`src/rtl/mem_stage_pkg.sv`:
```
// Shared definitions for the MEM pipeline stage: memory op codes, FSM state
// encoding, bus/register widths and op classification helpers.
package mem_stage_pkg;

    localparam int REG_W      = 32;
    localparam int REG_ADDR_W = 5;
    localparam int MEM_OP_W   = 4;

    localparam logic [REG_W-1:0]      ZERO_WORD = 32'h0000_0000;
    localparam logic [REG_ADDR_W-1:0] ZERO_REG  = 5'd0;

    typedef enum logic [MEM_OP_W-1:0] {
        MEM_NOP = 4'd0,
        MEM_LB  = 4'd1,
        MEM_LH  = 4'd2,
        MEM_LW  = 4'd3,
        MEM_LBU = 4'd4,
        MEM_LHU = 4'd5,
        MEM_SB  = 4'd6,
        MEM_SH  = 4'd7,
        MEM_SW  = 4'd8
    } mem_op_e;

    typedef enum logic [0:0] {
        ST_IDLE = 1'b0,
        ST_WAIT = 1'b1
    } state_e;

    function automatic logic is_load(input logic [MEM_OP_W-1:0] op);
        case (op)
            MEM_LB, MEM_LH, MEM_LW, MEM_LBU, MEM_LHU: is_load = 1'b1;
            default:                                  is_load = 1'b0;
        endcase
    endfunction

    function automatic logic is_store(input logic [MEM_OP_W-1:0] op);
        case (op)
            MEM_SB, MEM_SH, MEM_SW: is_store = 1'b1;
            default:                is_store = 1'b0;
        endcase
    endfunction

    // Halfwords need an even address, words a multiple of four; bytes always fit.
    function automatic logic is_aligned(input logic [MEM_OP_W-1:0] op, input logic [1:0] off);
        case (op)
            MEM_LH, MEM_LHU, MEM_SH: is_aligned = (off[0] == 1'b0);
            MEM_LW, MEM_SW:          is_aligned = (off == 2'b00);
            default:                 is_aligned = 1'b1;
        endcase
    endfunction

endpackage

```
`src/rtl/mem_stage_lsu_align.sv`:
```
// Load/store lane alignment for the MEM stage (purely combinational).
//   op     : memory op code
//   off    : byte offset within the word (addr[1:0])
//   sdata  : store data (rs2)
//   rdata  : raw read word from the data bus
//   be     : byte enables for the access (loads and stores)
//   wdata  : lane-replicated store data (zero for loads)
//   ldata  : extracted, sign/zero-extended load result
module mem_stage_lsu_align
    import mem_stage_pkg::*;
(
    input  logic [MEM_OP_W-1:0] op,
    input  logic [1:0]          off,
    input  logic [REG_W-1:0]    sdata,
    input  logic [REG_W-1:0]    rdata,
    output logic [3:0]          be,
    output logic [REG_W-1:0]    wdata,
    output logic [REG_W-1:0]    ldata
);

    logic [7:0]  byte_s;
    logic [15:0] half_s;

    // Select the addressed byte and halfword lanes of the read word
    always_comb begin
        case (off)
            2'd0:    byte_s = rdata[7:0];
            2'd1:    byte_s = rdata[15:8];
            2'd2:    byte_s = rdata[23:16];
            2'd3:    byte_s = rdata[31:24];
            default: byte_s = rdata[7:0];
        endcase
        if (off[1]) begin
            half_s = rdata[31:16];
        end else begin
            half_s = rdata[15:0];
        end
    end

    // Byte enables, replicated store data and extended load data per op
    always_comb begin
        be    = 4'b0000;
        wdata = ZERO_WORD;
        ldata = ZERO_WORD;
        case (op)
            MEM_LB: begin
                be    = 4'b0001 << off;
                ldata = {{24{byte_s[7]}}, byte_s};
            end
            MEM_LBU: begin
                be    = 4'b0001 << off;
                ldata = {24'h00_0000, byte_s};
            end
            MEM_LH: begin
                be    = off[1] ? 4'b1100 : 4'b0011;
                ldata = {{16{half_s[15]}}, half_s};
            end
            MEM_LHU: begin
                be    = off[1] ? 4'b1100 : 4'b0011;
                ldata = {16'h0000, half_s};
            end
            MEM_LW: begin
                be    = 4'b1111;
                ldata = rdata;
            end
            MEM_SB: begin
                be    = 4'b0001 << off;
                wdata = {4{sdata[7:0]}};
            end
            MEM_SH: begin
                be    = off[1] ? 4'b1100 : 4'b0011;
                wdata = {2{sdata[15:0]}};
            end
            MEM_SW: begin
                be    = 4'b1111;
                wdata = sdata;
            end
            default: begin
                be    = 4'b0000;
                wdata = ZERO_WORD;
                ldata = ZERO_WORD;
            end
        endcase
    end

endmodule

```
`src/rtl/mem_stage.sv`:
```
// MEM pipeline stage between exe_mem and mem_wb.
// Non-memory ops pass writeback fields straight through. Aligned loads/stores
// run one request/ack transaction on the data bus while stalling upstream;
// misaligned accesses and bus timeouts are dropped and reported as pulses.
// Ports:
//   clk_i, rst_i                   clock, synchronous active-high reset
//   reg_waddr_i/we_i/wdata_i       writeback fields from exe_mem
//   mem_op_i, mem_addr_i, mem_sdata_i  memory op, effective address, store data
//   reg_waddr_o/we_o/wdata_o       writeback fields to mem_wb (combinational)
//   dbus_*_o                       registered data-bus request
//   dbus_rdata_i, dbus_ack_i       data-bus response
//   stall_req_o                    freeze earlier pipeline stages
//   misalign_o, bus_err_o          one-cycle error pulses
module mem_stage
    import mem_stage_pkg::*;
#(
    parameter int TIMEOUT_CYC = 16,
    parameter int CNT_W       = 5
) (
    input  logic                  clk_i,
    input  logic                  rst_i,
    input  logic [REG_ADDR_W-1:0] reg_waddr_i,
    input  logic                  reg_we_i,
    input  logic [REG_W-1:0]      reg_wdata_i,
    input  logic [MEM_OP_W-1:0]   mem_op_i,
    input  logic [REG_W-1:0]      mem_addr_i,
    input  logic [REG_W-1:0]      mem_sdata_i,
    output logic [REG_ADDR_W-1:0] reg_waddr_o,
    output logic                  reg_we_o,
    output logic [REG_W-1:0]      reg_wdata_o,
    output logic                  dbus_req_o,
    output logic                  dbus_we_o,
    output logic [REG_W-1:0]      dbus_addr_o,
    output logic [3:0]            dbus_be_o,
    output logic [REG_W-1:0]      dbus_wdata_o,
    input  logic [REG_W-1:0]      dbus_rdata_i,
    input  logic                  dbus_ack_i,
    output logic                  stall_req_o,
    output logic                  misalign_o,
    output logic                  bus_err_o
);

    state_e                state_r;
    logic [CNT_W-1:0]      cnt_r;
    logic [REG_ADDR_W-1:0] cap_waddr_r;
    logic                  cap_we_r;
    logic [MEM_OP_W-1:0]   cap_op_r;
    logic [1:0]            cap_off_r;

    logic [MEM_OP_W-1:0]   al_op_s;
    logic [1:0]            al_off_s;
    logic [3:0]            al_be_s;
    logic [REG_W-1:0]      al_wdata_s;
    logic [REG_W-1:0]      al_ldata_s;
    logic                  in_mem_s;
    logic                  in_aligned_s;
    logic                  start_s;
    logic                  timeout_s;

    // The aligner formats the live request in IDLE and the captured access in WAIT
    always_comb begin
        if (state_r == ST_WAIT) begin
            al_op_s  = cap_op_r;
            al_off_s = cap_off_r;
        end else begin
            al_op_s  = mem_op_i;
            al_off_s = mem_addr_i[1:0];
        end
    end

    mem_stage_lsu_align u_align (
        .op    (al_op_s),
        .off   (al_off_s),
        .sdata (mem_sdata_i),
        .rdata (dbus_rdata_i),
        .be    (al_be_s),
        .wdata (al_wdata_s),
        .ldata (al_ldata_s)
    );

    // Classify the incoming op and detect the timeout cycle (ack beats timeout)
    always_comb begin
        in_mem_s     = is_load(mem_op_i) | is_store(mem_op_i);
        in_aligned_s = is_aligned(mem_op_i, mem_addr_i[1:0]);
        start_s      = (state_r == ST_IDLE) && in_mem_s && in_aligned_s;
        if (TIMEOUT_CYC == 0) begin
            timeout_s = 1'b0;
        end else begin
            timeout_s = (state_r == ST_WAIT) && !dbus_ack_i
                        && (cnt_r == CNT_W'(TIMEOUT_CYC - 1));
        end
    end

    // Writeback, stall and error pulses are combinational from state and inputs
    always_comb begin
        reg_waddr_o = ZERO_REG;
        reg_we_o    = 1'b0;
        reg_wdata_o = ZERO_WORD;
        stall_req_o = 1'b0;
        misalign_o  = 1'b0;
        bus_err_o   = 1'b0;
        if (rst_i) begin
            reg_we_o = 1'b0;
        end else begin
            case (state_r)
                ST_IDLE: begin
                    if (!in_mem_s) begin
                        reg_waddr_o = reg_waddr_i;
                        reg_we_o    = reg_we_i;
                        reg_wdata_o = reg_wdata_i;
                    end else if (!in_aligned_s) begin
                        misalign_o = 1'b1;
                    end else begin
                        stall_req_o = 1'b1;
                    end
                end
                ST_WAIT: begin
                    if (dbus_ack_i) begin
                        if (is_load(cap_op_r)) begin
                            reg_waddr_o = cap_waddr_r;
                            reg_we_o    = cap_we_r;
                            reg_wdata_o = al_ldata_s;
                        end else begin
                            reg_we_o = 1'b0;
                        end
                    end else if (timeout_s) begin
                        bus_err_o = 1'b1;
                    end else begin
                        stall_req_o = 1'b1;
                    end
                end
                default: begin
                    reg_we_o = 1'b0;
                end
            endcase
        end
    end

    // IDLE/WAIT state machine with the registered bus request and captured access
    always_ff @(posedge clk_i) begin
        if (rst_i) begin
            state_r      <= ST_IDLE;
            cnt_r        <= '0;
            cap_waddr_r  <= ZERO_REG;
            cap_we_r     <= 1'b0;
            cap_op_r     <= MEM_NOP;
            cap_off_r    <= 2'b00;
            dbus_req_o   <= 1'b0;
            dbus_we_o    <= 1'b0;
            dbus_addr_o  <= ZERO_WORD;
            dbus_be_o    <= 4'b0000;
            dbus_wdata_o <= ZERO_WORD;
        end else begin
            case (state_r)
                ST_IDLE: begin
                    if (start_s) begin
                        state_r      <= ST_WAIT;
                        cnt_r        <= '0;
                        cap_waddr_r  <= reg_waddr_i;
                        cap_we_r     <= reg_we_i;
                        cap_op_r     <= mem_op_i;
                        cap_off_r    <= mem_addr_i[1:0];
                        dbus_req_o   <= 1'b1;
                        dbus_we_o    <= is_store(mem_op_i);
                        dbus_addr_o  <= {mem_addr_i[31:2], 2'b00};
                        dbus_be_o    <= al_be_s;
                        dbus_wdata_o <= al_wdata_s;
                    end else begin
                        state_r <= ST_IDLE;
                    end
                end
                ST_WAIT: begin
                    if (dbus_ack_i || timeout_s) begin
                        state_r    <= ST_IDLE;
                        cnt_r      <= '0;
                        dbus_req_o <= 1'b0;
                        dbus_we_o  <= 1'b0;
                    end else begin
                        cnt_r <= cnt_r + CNT_W'(1);
                    end
                end
                default: begin
                    state_r    <= ST_IDLE;
                    cnt_r      <= '0;
                    dbus_req_o <= 1'b0;
                end
            endcase
        end
    end

endmodule
```
`config.mk`:
```
export PLATFORM = asap7
export DESIGN_NAME = mem_stage
export DESIGN_NICKNAME = d
export VERILOG_FILES = /design/src/rtl/mem_stage_pkg.sv /design/src/rtl/mem_stage_lsu_align.sv /design/src/rtl/mem_stage.sv
export SDC_FILE = /design/constraint.sdc
export NUM_CORES = 1
export LEC_CHECK = 0
export BUFFER_PORTS_ARGS = -buffer_cell BUFx3_ASAP7_75t_R
export CAP_MARGIN = 20
export CORE_ASPECT_RATIO = 0.8
export CORE_MARGIN = 1.2
export CORE_UTILIZATION = 51
export CORNER = BC
export CTS_CLUSTER_SIZE = 30
export DETAILED_ROUTE_END_ITERATION = 10
export PLACE_DENSITY = 0.8
export SLEW_MARGIN = 10
export SYNTH_ARGS = -nofsm -noshare
export SYNTH_HDL_FRONTEND = slang
export SYNTH_SLANG_ARGS = --single-unit
```
`constraint.sdc`:
```
# times in ps, capacitances in fF
create_clock -name clk_i -period 320 [get_ports clk_i]
set_input_delay 32 -clock clk_i [delete_from_list [all_inputs] [get_ports clk_i]]
set_output_delay 32 -clock clk_i [all_outputs]
set_load 5 [all_outputs]
```
`asap7_excerpts/config.mk`:
```
# Excerpt of asap7/config.mk
# A value set with ?= is a default, which the design's own settings replace.
export DONT_USE_CELLS          = *x1p*_ASAP7* *xp*_ASAP7*
export DONT_USE_CELLS          += SDF* ICG*
export MIN_ROUTING_LAYER       ?= M2
export MIN_CLK_ROUTING_LAYER   ?= M4
export MAX_ROUTING_LAYER       ?= M7
```
`asap7_excerpts/tech.lef`:
```
# Excerpt of asap7/lef/asap7_tech_1x_201209.lef
LAYER M2
  TYPE ROUTING ;
  DIRECTION HORIZONTAL ;
  WIDTH 0.018 ;
  PITCH 0.045 0.036 ;
END M2
LAYER M3
  TYPE ROUTING ;
  DIRECTION VERTICAL ;
  PITCH 0.036 ;
  WIDTH 0.018 ;
END M3
LAYER M4
  TYPE ROUTING ;
  DIRECTION HORIZONTAL ;
  PITCH 0.048 ;
  WIDTH 0.024 ;
END M4
LAYER M5
  TYPE ROUTING ;
  DIRECTION VERTICAL ;
  PITCH 0.048 ;
  WIDTH 0.024 ;
END M5
LAYER M6
  TYPE ROUTING ;
  DIRECTION HORIZONTAL ;
  PITCH 0.064 ;
  WIDTH 0.032 ;
END M6
LAYER M7
  TYPE ROUTING ;
  DIRECTION VERTICAL ;
  PITCH 0.064 ;
  WIDTH 0.032 ;
  TYPE ROUTING ;
  DIRECTION VERTICAL ;
END M7
# Excerpt of asap7/lef/asap7sc7p5t_28_R_1x_220121a.lef
SITE asap7sc7p5t
  CLASS CORE ;
  SIZE 0.054 BY 0.270 ;
END asap7sc7p5t
```
`asap7_excerpts/setRC.tcl`:
```
# Excerpt of asap7/setRC.tcl
# Resistance in kohm and capacitance in fF, per um of wire. Final timing uses extracted values instead.
set_layer_rc -layer M2 -resistance 4.62311E-02 -capacitance 1.84542E-01
set_layer_rc -layer M3 -resistance 3.63251E-02 -capacitance 1.53955E-01
set_layer_rc -layer M4 -resistance 2.03083E-02 -capacitance 1.89434E-01
set_layer_rc -layer M5 -resistance 1.93005E-02 -capacitance 1.71593E-01
set_layer_rc -layer M6 -resistance 1.18619E-02 -capacitance 1.76146E-01
set_layer_rc -layer M7 -resistance 1.25311E-02 -capacitance 1.47030E-01
set_wire_rc -signal -resistance 3.23151E-02 -capacitance 1.73323E-01
set_wire_rc -clock -resistance 5.13971E-02 -capacitance 1.44549E-01
```
`asap7_excerpts/cells.lib`:
```
/* Excerpt of the cell library that the flow read, with its values unchanged. It holds, for a
   selection of cell families, the type with the most total area after synthesis of the first run.
   It also covers part of the worst setup path after layout of the first run. Delay tables are given
   for some arcs of that path, cut to the rows and columns near its slews and loads. Where several
   tables fit an arc's edges, the slowest sets its delay; tables that set no delay on this path are
   left out. The other tables are samples, cut to their first index points. All files have the units
   and conditions of the first. Other cells, attributes and tables are omitted. */
/* asap7/lib/NLDM/asap7sc7p5t_AO_RVT_FF_nldm_211120.lib.gz */
library (asap7sc7p5t_AO_RVT_FF_nldm_211120) {
  delay_model : table_lookup;
  capacitive_load_unit (1,ff);
  leakage_power_unit : "1pW";
  time_unit : "1ps";
  voltage_unit : "1V";
  input_threshold_pct_fall : 50;
  input_threshold_pct_rise : 50;
  nom_temperature : 0;
  nom_voltage : 0.77;
  output_threshold_pct_fall : 50;
  output_threshold_pct_rise : 50;
  slew_lower_threshold_pct_fall : 10;
  slew_lower_threshold_pct_rise : 10;
  slew_upper_threshold_pct_fall : 90;
  slew_upper_threshold_pct_rise : 90;
  operating_conditions (PVT_0P77V_0C) {
    process : 1;
    temperature : 0;
    voltage : 0.77;
  }
  lu_table_template (delay_template_7x7_x1) {
    variable_1 : input_net_transition;
    variable_2 : total_output_net_capacitance;
  }
  cell (AO32x1_ASAP7_75t_R) {
    area : 0.11664;
    pin (Y) {
      direction : output;
      function : "(A1 * A2 * A3) + (B1 * B2)";
      timing () {
        related_pin : "A3";
        timing_sense : positive_unate;
        timing_type : combinational;
        when : "(A1 * A2 * B1 * !B2)";
        cell_fall (delay_template_7x7_x1) {
          index_1 ("5, 10, 20");
          index_2 ("0.72, 1.44");
          values ( \
            "21.8081, 24.2785", \
            "22.9858, 25.4616", \
            "25.3954, 27.8719" \
          );
        }
      }
    }
    pin (A1) {
      direction : input;
      capacitance : 0.555933;
      rise_capacitance : 0.551033;
      fall_capacitance : 0.555933;
    }
    pin (A2) {
      direction : input;
      capacitance : 0.469737;
      rise_capacitance : 0.469737;
      fall_capacitance : 0.466388;
    }
    pin (A3) {
      direction : input;
      capacitance : 0.517448;
      rise_capacitance : 0.517448;
      fall_capacitance : 0.513832;
    }
    pin (B1) {
      direction : input;
      capacitance : 0.485909;
      rise_capacitance : 0.485159;
      fall_capacitance : 0.485909;
    }
    pin (B2) {
      direction : input;
      capacitance : 0.443089;
      rise_capacitance : 0.443089;
      fall_capacitance : 0.437955;
    }
  }
}
/* asap7/lib/NLDM/asap7sc7p5t_INVBUF_RVT_FF_nldm_220122.lib.gz */
library (asap7sc7p5t_INVBUF_RVT_FF_nldm_211120) {
  lu_table_template (delay_template_7x7_x1) {
    variable_1 : input_net_transition;
    variable_2 : total_output_net_capacitance;
  }
  cell (BUFx3_ASAP7_75t_R) {
    area : 0.08748;
    pin (Y) {
      direction : output;
      function : "A";
      timing () {
        related_pin : "A";
        timing_sense : positive_unate;
        timing_type : combinational;
        cell_fall (delay_template_7x7_x1) {
          index_1 ("5, 10, 20");
          index_2 ("1.44, 2.88, 5.76");
          values ( \
            "12.1753, 13.7857, 16.5021", \
            "13.7892, 15.4008, 18.1104", \
            "16.8735, 18.4813, 21.196" \
          );
        }
      }
    }
    pin (A) {
      direction : input;
      capacitance : 0.693513;
      rise_capacitance : 0.693366;
      fall_capacitance : 0.693513;
    }
  }
}
/* asap7/lib/NLDM/asap7sc7p5t_OA_RVT_FF_nldm_211120.lib.gz */
library (asap7sc7p5t_OA_RVT_FF_nldm_211120) {
  power_lut_template (power_template_7x7_x1) {
    variable_1 : input_transition_time;
    variable_2 : total_output_net_capacitance;
  }
  cell (OA211x2_ASAP7_75t_R) {
    area : 0.11664;
    leakage_power () {
      value : 109.87;
    }
    pin (Y) {
      direction : output;
      function : "(A1 * B * C) + (A2 * B * C)";
      internal_power () {
        related_pin : "C";
        when : "(!A1 * A2 * B)";
        rise_power (power_template_7x7_x1) {
          index_1 ("5, 10, 20");
          index_2 ("1.44, 2.88");
          values ( \
            "0.241871, 0.248194", \
            "0.239628, 0.245737", \
            "0.236844, 0.242005" \
          );
        }
      }
    }
    pin (A1) {
      direction : input;
      capacitance : 0.541166;
      rise_capacitance : 0.536639;
      fall_capacitance : 0.541166;
    }
    pin (A2) {
      direction : input;
      capacitance : 0.570419;
      rise_capacitance : 0.570067;
      fall_capacitance : 0.570419;
    }
    pin (B) {
      direction : input;
      capacitance : 0.437017;
      rise_capacitance : 0.437017;
      fall_capacitance : 0.430291;
    }
    pin (C) {
      direction : input;
      capacitance : 0.447261;
      rise_capacitance : 0.447261;
      fall_capacitance : 0.439142;
    }
  }
}
/* asap7/lib/NLDM/asap7sc7p5t_SIMPLE_RVT_FF_nldm_211120.lib.gz */
library (asap7sc7p5t_SIMPLE_RVT_FF_nldm_250407) {
  lu_table_template (delay_template_7x7) {
    variable_1 : input_net_transition;
    variable_2 : total_output_net_capacitance;
  }
  cell (AND2x4_ASAP7_75t_R) {
    area : 0.1458;
    pin (Y) {
      direction : output;
      function : "(A * B)";
      timing () {
        related_pin : "B";
        timing_sense : positive_unate;
        timing_type : combinational;
        cell_fall (delay_template_7x7) {
          index_1 ("5, 10, 20");
          index_2 ("2.88, 5.76");
          values ( \
            "13.4097, 15.6306", \
            "15.0591, 17.2763", \
            "18.1853, 20.4022" \
          );
        }
      }
    }
    pin (A) {
      direction : input;
      capacitance : 1.12829;
      rise_capacitance : 1.12829;
      fall_capacitance : 1.10568;
    }
    pin (B) {
      direction : input;
      capacitance : 1.0873;
      rise_capacitance : 1.08537;
      fall_capacitance : 1.0873;
    }
  }
  cell (NAND2x1_ASAP7_75t_R) {
    area : 0.08748;
    cell_leakage_power : 73.0228;
    leakage_power () {
      value : 73.0228;
    }
    pin (Y) {
      direction : output;
      function : "(!A) + (!B)";
    }
    pin (A) {
      direction : input;
      capacitance : 1.07898;
      rise_capacitance : 1.07898;
      fall_capacitance : 1.04531;
    }
    pin (B) {
      direction : input;
      capacitance : 1.08055;
      rise_capacitance : 1.07894;
      fall_capacitance : 1.08055;
    }
  }
}
/* asap7/lib/NLDM/asap7sc7p5t_SEQ_RVT_FF_nldm_220123.lib */
library (asap7sc7p5t_SEQ_RVT_FF_nldm_220123) {
  lu_table_template (delay_template_7x7) {
    variable_1 : input_net_transition;
    variable_2 : total_output_net_capacitance;
  }
  power_lut_template (passive_power_template_7x1) {
    variable_1 : input_transition_time;
  }
  cell (DFFHQNx1_ASAP7_75t_R) {
    area : 0.2916;
    leakage_power () {
      value : 150.698;
    }
    pin (QN) {
      direction : output;
      function : "IQN";
    }
    pin (CLK) {
      direction : input;
      capacitance : 0.52201;
      rise_capacitance : 0.517449;
      fall_capacitance : 0.52201;
      internal_power () {
        when : "(!D * !QN)";
        fall_power (passive_power_template_7x1) {
          index_1 ("5, 10, 20");
          values ( \
            "0.729938, 0.724046, 0.718802" \
          );
        }
      }
    }
    pin (D) {
      direction : input;
      capacitance : 0.62135;
      rise_capacitance : 0.62135;
      fall_capacitance : 0.619256;
    }
    ff (IQN,IQNN) {
      clocked_on : "CLK";
      next_state : "!D";
    }
  }
  cell (DFFHQNx2_ASAP7_75t_R) {
    area : 0.30618;
    pin (QN) {
      direction : output;
      function : "IQN";
      timing () {
        related_pin : "CLK";
        timing_sense : non_unate;
        timing_type : rising_edge;
        cell_fall (delay_template_7x7) {
          index_1 ("10, 20, 40");
          index_2 ("2.88, 5.76, 11.52");
          values ( \
            "45.5373, 52.0612, 61.8517", \
            "48.2708, 54.794, 64.5851", \
            "52.2227, 58.7419, 68.5314" \
          );
        }
      }
    }
    pin (CLK) {
      direction : input;
      capacitance : 0.521959;
      rise_capacitance : 0.517415;
      fall_capacitance : 0.521959;
    }
    pin (D) {
      direction : input;
      capacitance : 0.621553;
      rise_capacitance : 0.621553;
      fall_capacitance : 0.619432;
    }
    ff (IQN,IQNN) {
      clocked_on : "CLK";
      next_state : "!D";
    }
  }
}
```
== Word-level counts from Yosys, hierarchy flattened ==
Index checks and enable logic that the tools add are counted.

* Reduce and logical (&&, ||, !) cells: 18
* Shift operators: 1
* Multiplexer cells: 55
* Eq/ne operators: 27
* Add/sub/neg operators: 1
* Divide/modulo/power cells: 0
* $lt $le $gt $ge: 0
* Bitwise logic cells: 3
* Multiply operators: 0

{| class="wikitable"
|+ Operators with widths
! operator !! count
|-
| 32-bit case mux with 5 select lines || 1
|-
| 32-bit two-way mux || 4
|-
| 32-bit case mux with 3 select lines || 1
|-
| 32-bit case mux with 2 select lines || 1
|-
| 4-bit by 3-bit == test with 1-bit output (second input constant) || 10
|-
| 8-bit case mux with 4 select lines || 1
|-
| 5-bit two-way mux || 6
|-
| 1-bit two-way mux || 28
|-
| 4-bit by 2-bit == test with 1-bit output (second input constant) || 6
|-
| 5-bit case mux with 2 select lines || 2
|-
| 16-bit two-way mux || 1
|-
| 4-bit by 1-bit == test with 1-bit output (second input constant) || 3
|-
| 1-bit case mux with 2 select lines || 6
|-
| 4-bit case mux with 3 select lines || 1
|-
| 3-bit OR reduction || 4
|-
| 5-bit OR reduction || 2
|-
| 4-bit == test (second input constant) || 2
|-
| 4-bit two-way mux || 2
|-
| 5-bit by 1-bit adder with 5-bit output (second input constant) || 1
|-
| 5-bit by 4-bit == test with 1-bit output (second input constant) || 1
|-
| 2-bit == test (second input constant) || 2
|-
| 1-bit logical AND || 4
|-
| 2-bit zero test || 2
|-
| 2-bit AND reduction || 2
|-
| 10 further kinds || 12
|}

* Input bits: 141
* Bits in latches: 0
* Output and inout bits: 111
* Memories: 0
* Bits in registers: 86
* Word-level logic and storage cells: 116
* Bits in read-only memories: 0
* RAM bits: 0

== Longest topological paths before layout ==
Gate-level depths: netlist of the first run.

* Depth in word-level cells: 10
* Gate-level depth with buffers: 9
* Gate-level depth less buffers: 6

== Cells and area by module ==
A second synthesis of the first run with hierarchy kept.

* Cells, all modules: 694
* Area total of the unflattened synthesis: 82.464 sq um

{| class="wikitable"
|+ By module, submodules not included
! module !! times used !! seq. area each (sq um) !! area an instance (sq um) !! cells each
|-
| mem_stage || 1 || 25.078 || 64.619 || 533
|-
| mem_stage_lsu_align || 1 || 0.000 || 17.846 || 161
|}

== Worst setup path before layout of the first run ==
Ideal clock, no wire load.

* Path type: register -> output
* Start point: register state_r
* End point: output reg_wdata_o[21]
* Path buffers: 3
* Data required time: 288.0 ps
* Cell stages (with the launch flop): 10
* Arrival time: 226.6 ps
* Setup slack: 61.4 ps
* Cells stage by stage: DFFHQNx1 BUFx6f INVx3 BUFx6f NAND2x2 OA211x2 OA211x2 BUFx3 AO221x1 AO32x1

* Word-level cells in the longest chain between the ends: 8
* Elaborated cells between the ends (all ways): 19
* Those cells by class: 8 x eq/ne; 9 x mux; 1 x bitwise; 1 x reduce/logical

{| class="wikitable"
|+ Ends and longest elaborated chain
! item !! RTL line !! source
|-
| from (decl) || mem_stage.sv:43 || <nowiki>state_e state_r;</nowiki>
|-
| from (signal assigned) || mem_stage.sv:142 || <nowiki>state_r <= ST_IDLE;</nowiki>
|-
| from (signal assigned) || mem_stage.sv:157 || <nowiki>state_r <= ST_WAIT;</nowiki>
|-
| from (signal assigned) || mem_stage.sv:169 || <nowiki>state_r <= ST_IDLE;</nowiki>
|-
| 2-bit two-way mux || mem_stage.sv:62 || <nowiki>if (state_r == ST_WAIT) begin</nowiki>
|-
| 2-bit == test, or another cell as far along || mem_stage_lsu_align.sv:26 || <nowiki>case (off)</nowiki>
|-
| 8-bit case mux with 4 select lines || mem_stage_lsu_align.sv:26 ||
|-
| 32-bit case mux with 5 select lines || mem_stage_lsu_align.sv:45 || <nowiki>case (op)</nowiki>
|-
| 32-bit two-way mux || mem_stage.sv:119 || <nowiki>if (is_load(cap_op_r)) begin</nowiki>
|-
| 32-bit two-way mux || mem_stage.sv:118 || <nowiki>if (dbus_ack_i) begin</nowiki>
|-
| 32-bit case mux with 2 select lines (*) || mem_stage.sv:105 || <nowiki>case (state_r)</nowiki>
|-
| 32-bit two-way mux (*) || mem_stage.sv:102 || <nowiki>if (rst_i) begin</nowiki>
|-
| to (decl) || mem_stage.sv:30 || <nowiki>output logic [REG_W-1:0] reg_wdata_o,</nowiki>
|}

Mark *: on every way between the ends. The rest lies on a longest branch, timed or not.

== Worst setup path in the final report of the first run ==
* Start point: register state_r
* End point: output reg_wdata_o[31]

Same word-level chain as after synthesis.

== Cells and area after synthesis of the first run, for the excerpt's cell types ==
{| class="wikitable"
|+ Instances and area
! library cell !! count !! total area (sq um)
|-
| DFFHQNx1 || 86 || 25.078
|-
| OA211x2 || 70 || 8.165
|-
| NAND2x1 || 71 || 6.211
|-
| AO32x1 || 42 || 4.899
|-
| BUFx3 || 10 || 0.875
|-
| types not in the excerpt (35) || 396 || 38.185
|-
| all cells || 675 || 83.412
|}

== Worst setup path after layout of the first run, arc by arc ==
With extracted wires. A load is pins plus wire; the timer also models wire resistance, so a delay can differ from the table's value at that load.

* Path type: register -> output
* Clock arrival at the launching flip-flop: 47.5 ps

{| class="wikitable"
|+ Arcs
! library cell !! pins !! transitions !! input wire delay (ps) !! input transition (ps) !! fanout !! load (fF) !! cell delay (ps) !! output arrival (ps)
|-
| DFFHQNx2 || CLK to QN || rise to fall || 0.0 || 20.7 || 4 || 5.82 || 54.7 || 102.3
|-
| BUFx6f || A to Y || fall to fall || 0.6 || 29.4 || 5 || 5.03 || 19.5 || 122.3
|-
| AND2x4 || B to Y || fall to fall || 0.8 || 9.1 || 2 || 1.48 || 13.7 || 136.8
|-
| AO32x1 || A3 to Y || fall to fall || 0.1 || 5.4 || 1 || 0.96 || 22.7 || 159.7
|-
| OR3x2 || A to Y || fall to fall || 0.1 || 9.8 || 4 || 4.60 || 29.4 || 189.2
|-
| OR3x2 || A to Y || fall to fall || 0.5 || 19.2 || 8 || 6.94 || 35.5 || 225.2
|-
| AO221x1 || A2 to Y || fall to fall || 0.7 || 25.2 || 1 || 0.75 || 24.8 || 250.7
|-
| AO32x1 || B1 to Y || fall to fall || 0.1 || 9.3 || 1 || 0.78 || 21.8 || 272.5
|-
| BUFx3 || A to Y || fall to fall || 0.1 || 9.6 || 1 || 5.21 || 17.2 || 289.8
|}

* Arrival time: 290.2 ps
* Data required time: 288.0 ps
* Setup slack: -2.2 ps

==> impl_metrics.csv, run 1 <==
group,metric,value,unit
outcome,status,"finished, violations left",
outcome,violations,"setup timing",
grt,overflow,0,
die,core,158,um2
placement,dp_hpwl,1.86,mm
clocking,clockBufferDepth,2,
grt,grt_pass1_wl,3.80,mm
clocking,clock_sinks,86,
grt,first_global_vias,7336,
placement,io_buffers,249,
sta,drv_slew,0,
finish,post-route-util,69.7,%
logic_synthesis,synthDistinctLibCells,40,
route,vias,8277,
clocking,ctsHtreeMaxLevel,3,
logic_synthesis,netlist_instances,675,
route,post_drt_wl_per_cell,2.49,um
worst_setup_path,critPathMaxFanout,8,
sta,tightest_slew,124,ps
clocking,clk_latency,48,ps
logic_synthesis,synth_compound_area_share,36.2,%
route,drt-initial-drc-count,323,
sta,slew_headroom,61.4,%
logic_synthesis,ys_ff_latch,86,
grt,grt_max_degree,64,
logic_synthesis,synthesis.area,83.4,um2
logic_synthesis,synth-simple-area-share,21.6,%
min_path,hp-class,"in2reg",
power_and_ir_drop,power_frac_clock,20.0,%
die,chipHeight,13.8,um
die,pin_count,252,
power_and_ir_drop,internal_power,0.871,mW
sta,fmax,3.10,GHz
finish,regArea,25.1,um2
sta,rsz0062_at_grt,"true",
sta,period_minus_slack,322,ps
worst_setup_path,worst_ep_arrival_time,290,ps
clocking,cts_tree,"built",
sta,finClkSkew,3.84,ps
finish,diodes,0,
power_and_ir_drop,p_sw_share,35.5,%
die,num_rows,41,
finish,multi_input_area,49.3,um2
power_and_ir_drop,power_switching,0.479,mW
placement,place_area,103,um2
sta,setup_tns,-14.0,ps
route,drcViolationCount,0,
logic_synthesis,yosysWarnings,1,
flow_run,cap_violations,0,
clocking,clock-root-buffer,"BUFx4",
finish,n_fill_cell,795,
clocking,clkTransAtPathRegs,21,ps
power_and_ir_drop,p_per_area,12300,nW/um2
logic_synthesis,synthXorXnorAreaFrac,0.402,%
finish,layout.nets,1086,
die,dieWidth,16.7,um
worst_setup_path,critPathLaunchType,"flop",
route,ant_nets,0,
route,finalWirelength,2.57,mm
logic_synthesis,synth_comb_area_leader,"compound AO/OA/AOI/OAI gates",
finish,finish.instance_area,110,um2
sta,finalHoldViolCount,0,
die,die-area,231,um2
finish,drive_above_1_share,55.4,%
logic_synthesis,synth_top_cell_by_area,"DFFHQNx1",
worst_setup_path,critPathRequiredTime,288,ps
clocking,cts_buffers,9,
sta,fin_crit_sh,101,%
finish,synthToLayoutAreaGrowth,31.8,%
route,drt_pass1_iterations,4,
worst_setup_path,cp-end-kind,"output port",
logic_synthesis,synth_seq_area_share,30.1,%
logic_synthesis,synth_adder_area_share,0,%
sta,setup_ws,-2.25,ps
power_and_ir_drop,leakagePower,72.4,nW
sta,whs,2.51,ps
die,initial_core_util,52.9,%
logic_synthesis,syn_avg_cell_area,0.124,um2
logic_synthesis,ys_top_cells_by_area,"DFFHQNx1, OA211x2, NAND2x1",
worst_setup_path,crit_type,"reg2out",
route,drt-vias-per-instance,8.03,
grt,groute.usage.overall,12.4,%
power_and_ir_drop,power,1.35,mW
power_and_ir_drop,pwr-share-comb,43.0,%
power_and_ir_drop,p_seq_share,37.1,%
placement,routabilityCongestion,0.590,
logic_synthesis,yosys.area.top_type_share,30.1,%
power_and_ir_drop,peakVddDrop,0.00381,V
sta,setup-violations-final,10,
==> layout make-up <==
cell class,count,share of cell area [%]
multi-input cells,441,44.9
repair buffers,313,24.5
flip-flops and latches,86,22.8
well taps,82,2.17
inverters,92,3.71
clock inverters,3,0.451
clock buffers,12,1.37
tie cells,2,0.0796
==> per-stage QoR <==
stage,cells,setup WS [ps]
floorplan,676,61.4
global placement,960,26.2
detailed placement,960,22.1
CTS,996,0.812
global route,1031,-6.78
finish,1031,-2.25
==> state kept, by name (all words and copies together) (netlist names) <==
register	flops
cap_waddr_r	5
dbus_be_o	4
cap_we_r	1
dbus_addr_o	30
cnt_r	5
state_r	1
dbus_wdata_o	32
dbus_we_o	1
cap_op_r	4
cap_off_r	2
dbus_req_o	1
==> routing by layer <==
layer / up-vias / wire [um] / GRT usage (%)
M5: 2 / 158 / 4.44
M3: 908 / 1120 / 22.2
M2: 4158 / 896 / 29.3
M1: 3024 / - / -
M7: - / 0 / 0
M6: 0 / 0 / 0
M4: 185 / 397 / 5.21
==> cells in the final DEF, fill, tap and decap left out, drive strengths merged, types with 3 or more instances in the layout <==
master    n
NOR2     20
OR2       9
OR3      11
AO222    15
DFFHQN   86
AOI221    4
AO211     8
AOI21     5
AND3     45
OA211    71
AO22      4
OA22     11
NAND2    72
AO221    32
OR4       3
OA21     12
INV      94
BUF     325
AND2     37
AO32     42
AO21     29
==> critical path, cell delays in order (launching register included) <==
cell and delay, ps:
DFFHQNx2 55, BUFx6f 20, AND2x4 14, AO32x1 23
OR3x2 29, OR3x2 36, AO221x1 25, AO32x1 22
BUFx3 17
==> cells by family after synthesis <==
| kind of cell | Yosys count |
|---|---|
| XOR/XNOR | 2 |
| AO/OA/AOI/OAI | 235 |
| buffers and inverters | 152 |
| other | 1 |
| AND/OR/NAND/NOR | 199 |
| flip-flops | 86 |
==> worst paths after layout <==
| check | startpoint | cells past startpoint | to | slack, ps |
|---|---|---|---|---|
| setup / recovery | state_r | 8 | reg_wdata_o[31] | -2 |
| hold / removal | reg_waddr_i[3] | 2 | cap_waddr_r[3] | 3 |
| setup reg to reg | state_r | 7 | dbus_wdata_o[15] | 78 |
| hold reg to reg | cnt_r[4] | 1 | cnt_r[4] | 38 |
==> Yosys cell counts (all sizes together) <==
cell type / count
AOI211: 1
AND3: 45
AO22: 3
NOR2: 20
AO221: 32
INV: 92
AND2: 37
XNOR2: 2
NAND2: 72
AO211: 8
AO32: 42
AOI21: 5
OA22: 11
AOI22: 1
OR4: 3
DFFHQN: 86
OA31: 2
BUF: 60
AOI221: 4
OA21: 11
AO21: 29
AO222: 15
TIELO: 1
OA222: 1
NOR3: 2
OR3: 9
OA211: 70
OR2: 9
AND4: 2
==> power groups by stage <==
stage          clock network (mW)  registers [mW]  logic, mW
2_1_floorplan                   0           0.510      0.414
3_3_place_gp                    0           0.515      0.539
5_1_grt                     0.284           0.503      0.597
3_5_place_dp                    0           0.515      0.546
6_report                    0.269           0.501      0.580
4_1_cts                     0.272           0.500      0.562
==> what timing repair did <==
action                                  4_1_cts  5_1_grt
resized for setup                             7        7
endpoints found under the setup margin       32       32
hold endpoints to repair                     10       33
pin swaps                                     4        5
setup buffers                                 7        0
hold buffers                                 10       33
gates cloned                                  4        2
(Power assumes the default switching activity.)
==> run 2, diff against run 1 <==
--- a/config.mk
+++ b/config.mk
@@ -5,15 +5,15 @@
 export SDC_FILE = /design/constraint.sdc
 export NUM_CORES = 1
 export LEC_CHECK = 0
+export ABC_AREA = 1
 export BUFFER_PORTS_ARGS = -buffer_cell BUFx3_ASAP7_75t_R
 export CAP_MARGIN = 20
 export CORE_ASPECT_RATIO = 0.8
-export CORE_MARGIN = 1.2
-export CORE_UTILIZATION = 51
+export CORE_UTILIZATION = 48
 export CORNER = BC
 export CTS_CLUSTER_SIZE = 30
 export DETAILED_ROUTE_END_ITERATION = 10
-export PLACE_DENSITY = 0.8
+export PLACE_DENSITY = 0.77
 export SLEW_MARGIN = 10
 export SYNTH_ARGS = -nofsm -noshare
 export SYNTH_HDL_FRONTEND = slang
==> constraint.sdc (replaced) <==
# times in ps, capacitances in fF
create_clock -name clk_i -period 293 [get_ports clk_i]
set_input_delay 29.3 -clock clk_i [delete_from_list [all_inputs] [get_ports clk_i]]
set_output_delay 29.3 -clock clk_i [all_outputs]
set_load 5 [all_outputs]
==> run 2 against run 1 <==
  * The flow still finishes with violations (setup timing)
  * Routed wire length rose by 3.0%
  * Sequential share of layout area fell by 3.8 points
  * Register-to-register slack got worse by 36 ps
  * Critical path type unchanged
  * Largest power group unchanged
==> impl_metrics.csv, run 2 <==
group,metric,value,unit
logic_synthesis,synthDistinctLibCells,31,
worst_setup_path,critPathLaunchType,"flop",
sta,slew_headroom,65.0,%
finish,largest_reg_flops,32,
min_path,holdPathStages,3,
finish,finish.instance_area,132,um2
die,chipHeight,14.7,um
logic_synthesis,synth_seq_area_share,25.8,%
clocking,clock_sinks,86,
power_and_ir_drop,p_per_area,12300,nW/um2
logic_synthesis,synth_top_flop_cell,"DFFHQNx1",
power_and_ir_drop,leakagePower,89.2,nW
sta,fin_crit_sh,106,%
logic_synthesis,netlist_instances,867,
finish,synthToLayoutAreaGrowth,35.4,%
finish,n_fill_cell,1053,
worst_setup_path,crit_type,"reg2out",
worst_setup_path,critPathMaxFanout,6,
route,wl_m3,1.13,mm
finish,reg.largest.list,"dbus_wdata_o: 32 flops, dbus_addr_o: 30 flops",
worst_setup_path,crit_chain,"BUFx3, BUFx6f, NAND2x2, NAND2x2, NAND2x2, AOI21x1, NOR2x1, NOR2x2, BUFx6f, OAI21x1, AOI21x1, BUFx3",
route,post_drt_wl_per_cell,2.07,um
die,initial_core_util,49.3,%
route,drt-vias-per-instance,6.89,
outcome,violations,"setup timing",
route,finalWirelength,2.65,mm
die,pin_count,252,
die,num_rows,46,
clocking,ctsHtreeMaxLevel,3,
clocking,clock-root-buffer,"BUFx4",
logic_synthesis,ys_ff_latch,86,
placement,io_buffers,249,
finish,regArea,25.1,um2
placement,dp_slack,12.7,ps
sta,rsz0062_at_grt,"true",
route,ant_nets,0,
worst_setup_path,cp.depth,12,
route,drcViolationCount,0,
worst_setup_path,cpMostUsedCell,"NAND2x2",
grt,groute.usage.overall,11.9,%
placement,place_area,120,um2
worst_setup_path,critPathSlowestCell,"DFFHQNx1",
worst_setup_path,path_delay_family,"buffers and inverters",
clocking,cts_buffers,9,
route,m2Wirelength,1.03,mm
sta,setup_ws,-16.4,ps
clocking,clkTransAtPathRegs,22,ps
finish,layout.nets,1321,
die,core,197,um2
sta,drv_slew,0,
route,vias,8792,
logic_synthesis,synthArstFlopShare,0,%
logic_synthesis,synthesis.area,97.3,um2
logic_synthesis,synth_commonest_cells,"NAND2x1, INVx1, OAI21x1",
grt,grt_max_degree,45,
clocking,clockBufferDepth,2,
worst_setup_path,cp-end-kind,"output port",
route,m4_length,312,um
placement,dp_hpwl,1.99,mm
power_and_ir_drop,power,1.62,mW
worst_setup_path,worst_ep_arrival_time,280,ps
route,drt-initial-drc-count,198,
sta,fmax,3.23,GHz
finish,post-route-util,66.8,%
die,dieWidth,17.9,um
logic_synthesis,yosysMostFrequentCell,"NAND2x1",
finish,multi_input_area,63.5,um2
sta,tightest_slew,112,ps
power_and_ir_drop,peakVddDrop,0.00446,V
sta,whs,3.80,ps
finish,layout.cells.most_common_list,"BUFx3, NAND2x1, INVx1, OAI21x1, DFFHQNx1",
min_path,hp-class,"in2reg",
die,die-area,264,um2
finish,final_common_cell,"BUFx3",
logic_synthesis,syn_avg_cell_area,0.112,um2
placement,routabilityCongestion,0.576,
grt,overflow,0,
flow_run,cap_violations,0,
sta,finClkSkew,4.01,ps
worst_setup_path,critPathRequiredTime,264,ps
logic_synthesis,yosys.area.top_type_share,25.8,%
sta,period_minus_slack,309,ps
outcome,status,"finished, violations left",
worst_setup_path,reg2regPathDepth,11,
finish,drive_above_1_share,43.0,%
worst_setup_path,max_stage_delay,43,ps
grt,grt_pass1_wl,4.08,mm
grt,first_global_vias,8086,
logic_synthesis,yosysWarnings,1,
clocking,clk_latency,48,ps
finish,diodes,0,
logic_synthesis,synth_top_cell_by_area,"DFFHQNx1",
sta,finalHoldViolCount,0,
clocking,cts_tree,"built",
worst_setup_path,worst-path-buf-inv,4,
finish,regMostFlops,"dbus_wdata_o",
sta,setup-violations-final,32,
logic_synthesis,ys_top_cells_by_area,"DFFHQNx1, NAND2x1, OAI21x1",
route,drt_pass1_iterations,4,
-- run 2: cell types whose count changed after synthesis, sizes merged, moves of 15 or more --
cell and change:
AND2 -32, AND3 -20, AO221 -32, AO222 -15, AO32 -42, AOI21 +61
INV +25, NAND2 +84, NAND3 +20, NOR2 +71, OA21 +72, OA211 -69
OAI21 +95
-- run 2: through the flow --
| stage | TNS [ps] | instances |
|---|---|---|
| 2_1_floorplan | 0 | 868 |
| 3_3_place_gp | 0 | 1183 |
| 3_5_place_dp | 0 | 1183 |
| 4_1_cts | -388 | 1268 |
| 5_1_grt | -763 | 1276 |
| 6_report | -450 | 1276 |
-- run 2: power breakdown --
part | internal, mW | switching (mW) | leakage, nW | total (mW)
combinational | 0.311 | 0.419 | 73.2 | 0.730
clock | 0.196 | 0.163 | 2.01 | 0.359
sequential | 0.503 | 0.0232 | 13.9 | 0.527
-- run 2: routing by layer --
layer  track usage (%)  share of wire [%]  up-vias
M1                   -                  -     3425
M2                28.7                 39     4547
M3                21.1                 43      636
M4                4.59                 12      184
M5                4.12                6.6        0
M6                   0                  0        0
M7                   0                  0        -
-- run 2: final timing paths --
kind                  from              end  slack (ps)
max                state_r  reg_wdata_o[14]         -16
min          mem_addr_i[4]   dbus_addr_o[4]           4
max reg2reg        state_r  dbus_wdata_o[6]          41
min reg2reg    cap_op_r[3]      cap_op_r[3]          41
-- run 2: worst register-to-register path, stage by stage, from the launching register on --
cell and delay [ps]:
DFFHQNx1 43, BUFx3 19, BUFx6f 17, NOR2x2 11
NOR2x2 16, NOR2x2 17, BUFx3 18, NAND2x2 12
NAND2x2 26, OR2x2 35, NAND2x1 13, OAI21x1 10
-- run 2: final cells by class --
| type | count | share of cell area, % |
|---|---|---|
| sequential | 86 | 19.0 |
| clock buffer | 13 | 1.59 |
| timing repair buffer | 357 | 24.7 |
| tie | 2 | 0.0664 |
| clock inverter | 2 | 0.299 |
| inverter | 117 | 4.04 |
| tap | 92 | 2.04 |
| multi-input combinational | 607 | 48.2 |
-- run 2: repair_timing --
item,in CTS,in global routing
endpoints found under the setup margin,38,38
endpoints found under the hold margin,46,0
setup buffers,19,6
resized for setup,42,18
cloned,6,2
pin swaps,30,24
hold buffers,45,0
-- run 2: logic make-up after synthesis --
logic type      after synthesis  share of synthesized area (%)
simple gates                320                           31.4
compound gates              285                           32.1
buf+inv                     174                           10.5
flops                        86                           25.8
xor+xnor                      1                          0.165
other cells                   1                         0.0450
==> run 3, diff against run 2 <==
--- a/config.mk
+++ b/config.mk
@@ -14,6 +14,7 @@
 export CTS_CLUSTER_SIZE = 30
 export DETAILED_ROUTE_END_ITERATION = 10
 export PLACE_DENSITY = 0.77
+export SETUP_SLACK_MARGIN = 20.0
 export SLEW_MARGIN = 10
 export SYNTH_ARGS = -nofsm -noshare
 export SYNTH_HDL_FRONTEND = slang
==> run 3 against run 2 <==
  * The flow still finishes with violations (setup timing)
  * Global-route usage is 0.053 points higher
  * Fmax hardly changed
  * Worst hold slack worse by 0.25 ps
  * Clock skew is 0.094 ps higher
  * Total power is 0.51% higher
  * Register-to-register slack hardly changed
  * First-iteration DRC count is 6.1% lower
  * Worst setup slack worse by 0.19 ps
  * Core utilization is 0.49 points higher
  * Flip-flop and latch count stayed put
  * Cell area is 0.73% higher
  * Highest routed layer unchanged
==> impl_metrics.csv, run 3 (synthesis results as in run 2) <==
group,metric,value,unit
outcome,status,"finished, violations left",
outcome,violations,"setup timing",
sta,whs,3.56,ps
power_and_ir_drop,power_switching,0.609,mW
route,drcViolationCount,0,
clocking,clockBufferDepth,2,
power_and_ir_drop,leakagePower,90.4,nW
worst_setup_path,reg2regPathDepth,11,
worst_setup_path,crit_type,"reg2out",
finish,final_common_cell,"BUFx3",
sta,setup_ws,-16.6,ps
placement,dp_hpwl,1.99,mm
finish,synthToLayoutAreaGrowth,36.4,%
route,drt-initial-drc-count,186,
worst_setup_path,worst_ep_arrival_time,280,ps
sta,drv_slew,0,
sta,setup-violations-final,32,
finish,diodes,0,
finish,largest_reg_flops,32,
sta,tightest_slew,106,ps
clocking,clkTransAtPathRegs,22,ps
finish,instances_no_fill,1278,
sta,fin_crit_sh,106,%
sta,fmax,3.23,GHz
power_and_ir_drop,p_seq_share,32.4,%
flow_run,cap_violations,0,
route,drt_pass1_iterations,3,
clocking,ctsHtreeMaxLevel,3,
min_path,holdPathStages,3,
sta,finClkSkew,4.10,ps
power_and_ir_drop,p_per_area,12200,nW/um2
finish,layout.cells.most_common_list,"BUFx3, NAND2x1, INVx1, OAI21x1, DFFHQNx1",
placement,routabilityCongestion,0.576,
clocking,cts_tree,"built",
clocking,cts_buffers,9,
die,pin_count,252,
grt,overflow,0,
finish,layout.nets,1323,
route,post_drt_wl_per_cell,2.09,um
route,finalWirelength,2.67,mm
grt,grt_pass1_wl,4.10,mm
route,vias,8764,
finish,drive_above_1_share,43.7,%
clocking,clk_latency,49,ps
worst_setup_path,critPathMaxFanout,6,
power_and_ir_drop,power,1.62,mW
die,initial_core_util,49.3,%
finish,finish.instance_area,133,um2
power_and_ir_drop,power_frac_clock,22.1,%
sta,rsz0062_at_grt,"true",
clocking,clock_sinks,86,
min_path,hp-class,"in2reg",
power_and_ir_drop,pwr-share-comb,45.5,%
die,core,197,um2
grt,groute.usage.overall,12.0,%
die,chipHeight,14.7,um
grt,grt_max_degree,45,
clocking,clock-root-buffer,"BUFx4",
power_and_ir_drop,p_sw_share,37.5,%
placement,place_inst,1183,
finish,regMostFlops,"dbus_wdata_o",
die,num_rows,46,
grt,first_global_vias,8124,
power_and_ir_drop,internal_power,1.02,mW
route,ant_nets,0,
worst_setup_path,critPathRequiredTime,264,ps
route,drt-vias-per-instance,6.86,
worst_setup_path,critPathLaunchType,"flop",
sta,slew_headroom,66.8,%
placement,io_buffers,249,
finish,reg.largest.list,"dbus_wdata_o: 32 flops, dbus_addr_o: 30 flops",
placement,place_area,120,um2
power_and_ir_drop,peakVddDrop,0.00447,V
die,dieWidth,17.9,um
sta,finalHoldViolCount,0,
sta,setup_tns,-461,ps
worst_setup_path,cp-end-kind,"output port",
sta,period_minus_slack,310,ps
die,die-area,264,um2
-- run 3: changes by cell type in the layout (fill, tap and decap cells not counted) --
cell | previous run | this run
BUFx3 | 285 | 281
BUFx5 | 1 | 0
BUFx6f | 18 | 25
NAND2x1 | 135 | 130
NAND2x2 | 21 | 26
NOR2x1 | 73 | 71
NOR2x2 | 19 | 21
-- run 3: worst max-delay path, cell delays in order, from the launching register on --
cell and delay (ps):
DFFHQNx1 43, BUFx10 23, INVx8 9, NAND2x2 10, NAND2x2 18, NAND2x2 11, AOI21x1 11, NOR2x1 16
NOR2x2 19, BUFx6f 20, OAI21x1 8, AOI21x1 10, BUFx3 21
-- run 3: what timing repair did --
action	4_1_cts	5_1_grt
resized for setup	47	30
gates cloned	6	2
hold buffers	45	0
setup buffers	21	6
pin swaps	30	28
endpoints found under the setup margin	38	39
hold endpoints to repair	46	0
-- run 3: power by group through the flow --
stage / clock, mW / sequential [mW] / combinational (mW)
2_1_floorplan: 0 / 0.539 / 0.484
3_3_place_gp: 0 / 0.543 / 0.663
3_5_place_dp: 0 / 0.543 / 0.665
4_1_cts: 0.361 / 0.527 / 0.719
5_1_grt: 0.372 / 0.529 / 0.764
6_report: 0.359 / 0.527 / 0.739
-- run 3: layout make-up --
class                   instances  area [um2]
clock buffers                  13        2.10
clock inverters                 2       0.394
fillers                      1050        64.5
inverters                     117        5.32
multi-input cells             607        63.9
flip-flops and latches         86        25.1
well taps                      92        2.68
tie cells                       2      0.0875
repair buffers                359        33.1
-- run 3: through the flow --
step	setup slack, ps	utilization, %
2_1_floorplan	27.0	-
3_3_place_gp	16.1	61.0
3_5_place_dp	12.7	61.0
4_1_cts	-15.9	66.2
5_1_grt	-25.8	67.3
6_report	-16.6	67.3
-- run 3: path summary, 6_finish.rpt --
kind / to / from / slack (ps)
max: reg_wdata_o[17] / state_r / -17
min reg2reg: cap_op_r[3] / cap_op_r[3] / 41
min: dbus_addr_o[4] / mem_addr_i[4] / 4
max reg2reg: dbus_wdata_o[6] / state_r / 41
-- run 3: per-layer routing --
metal / vias to the layer above / global-route usage [%] / wire, um
M6: 0 / 0 / 0
M2: 4561 / 28.9 / 1040
M4: 175 / 4.46 / 300
M1: 3429 / - / -
M5: 0 / 3.95 / 174
M7: - / 0 / 0
M3: 599 / 21.4 / 1150
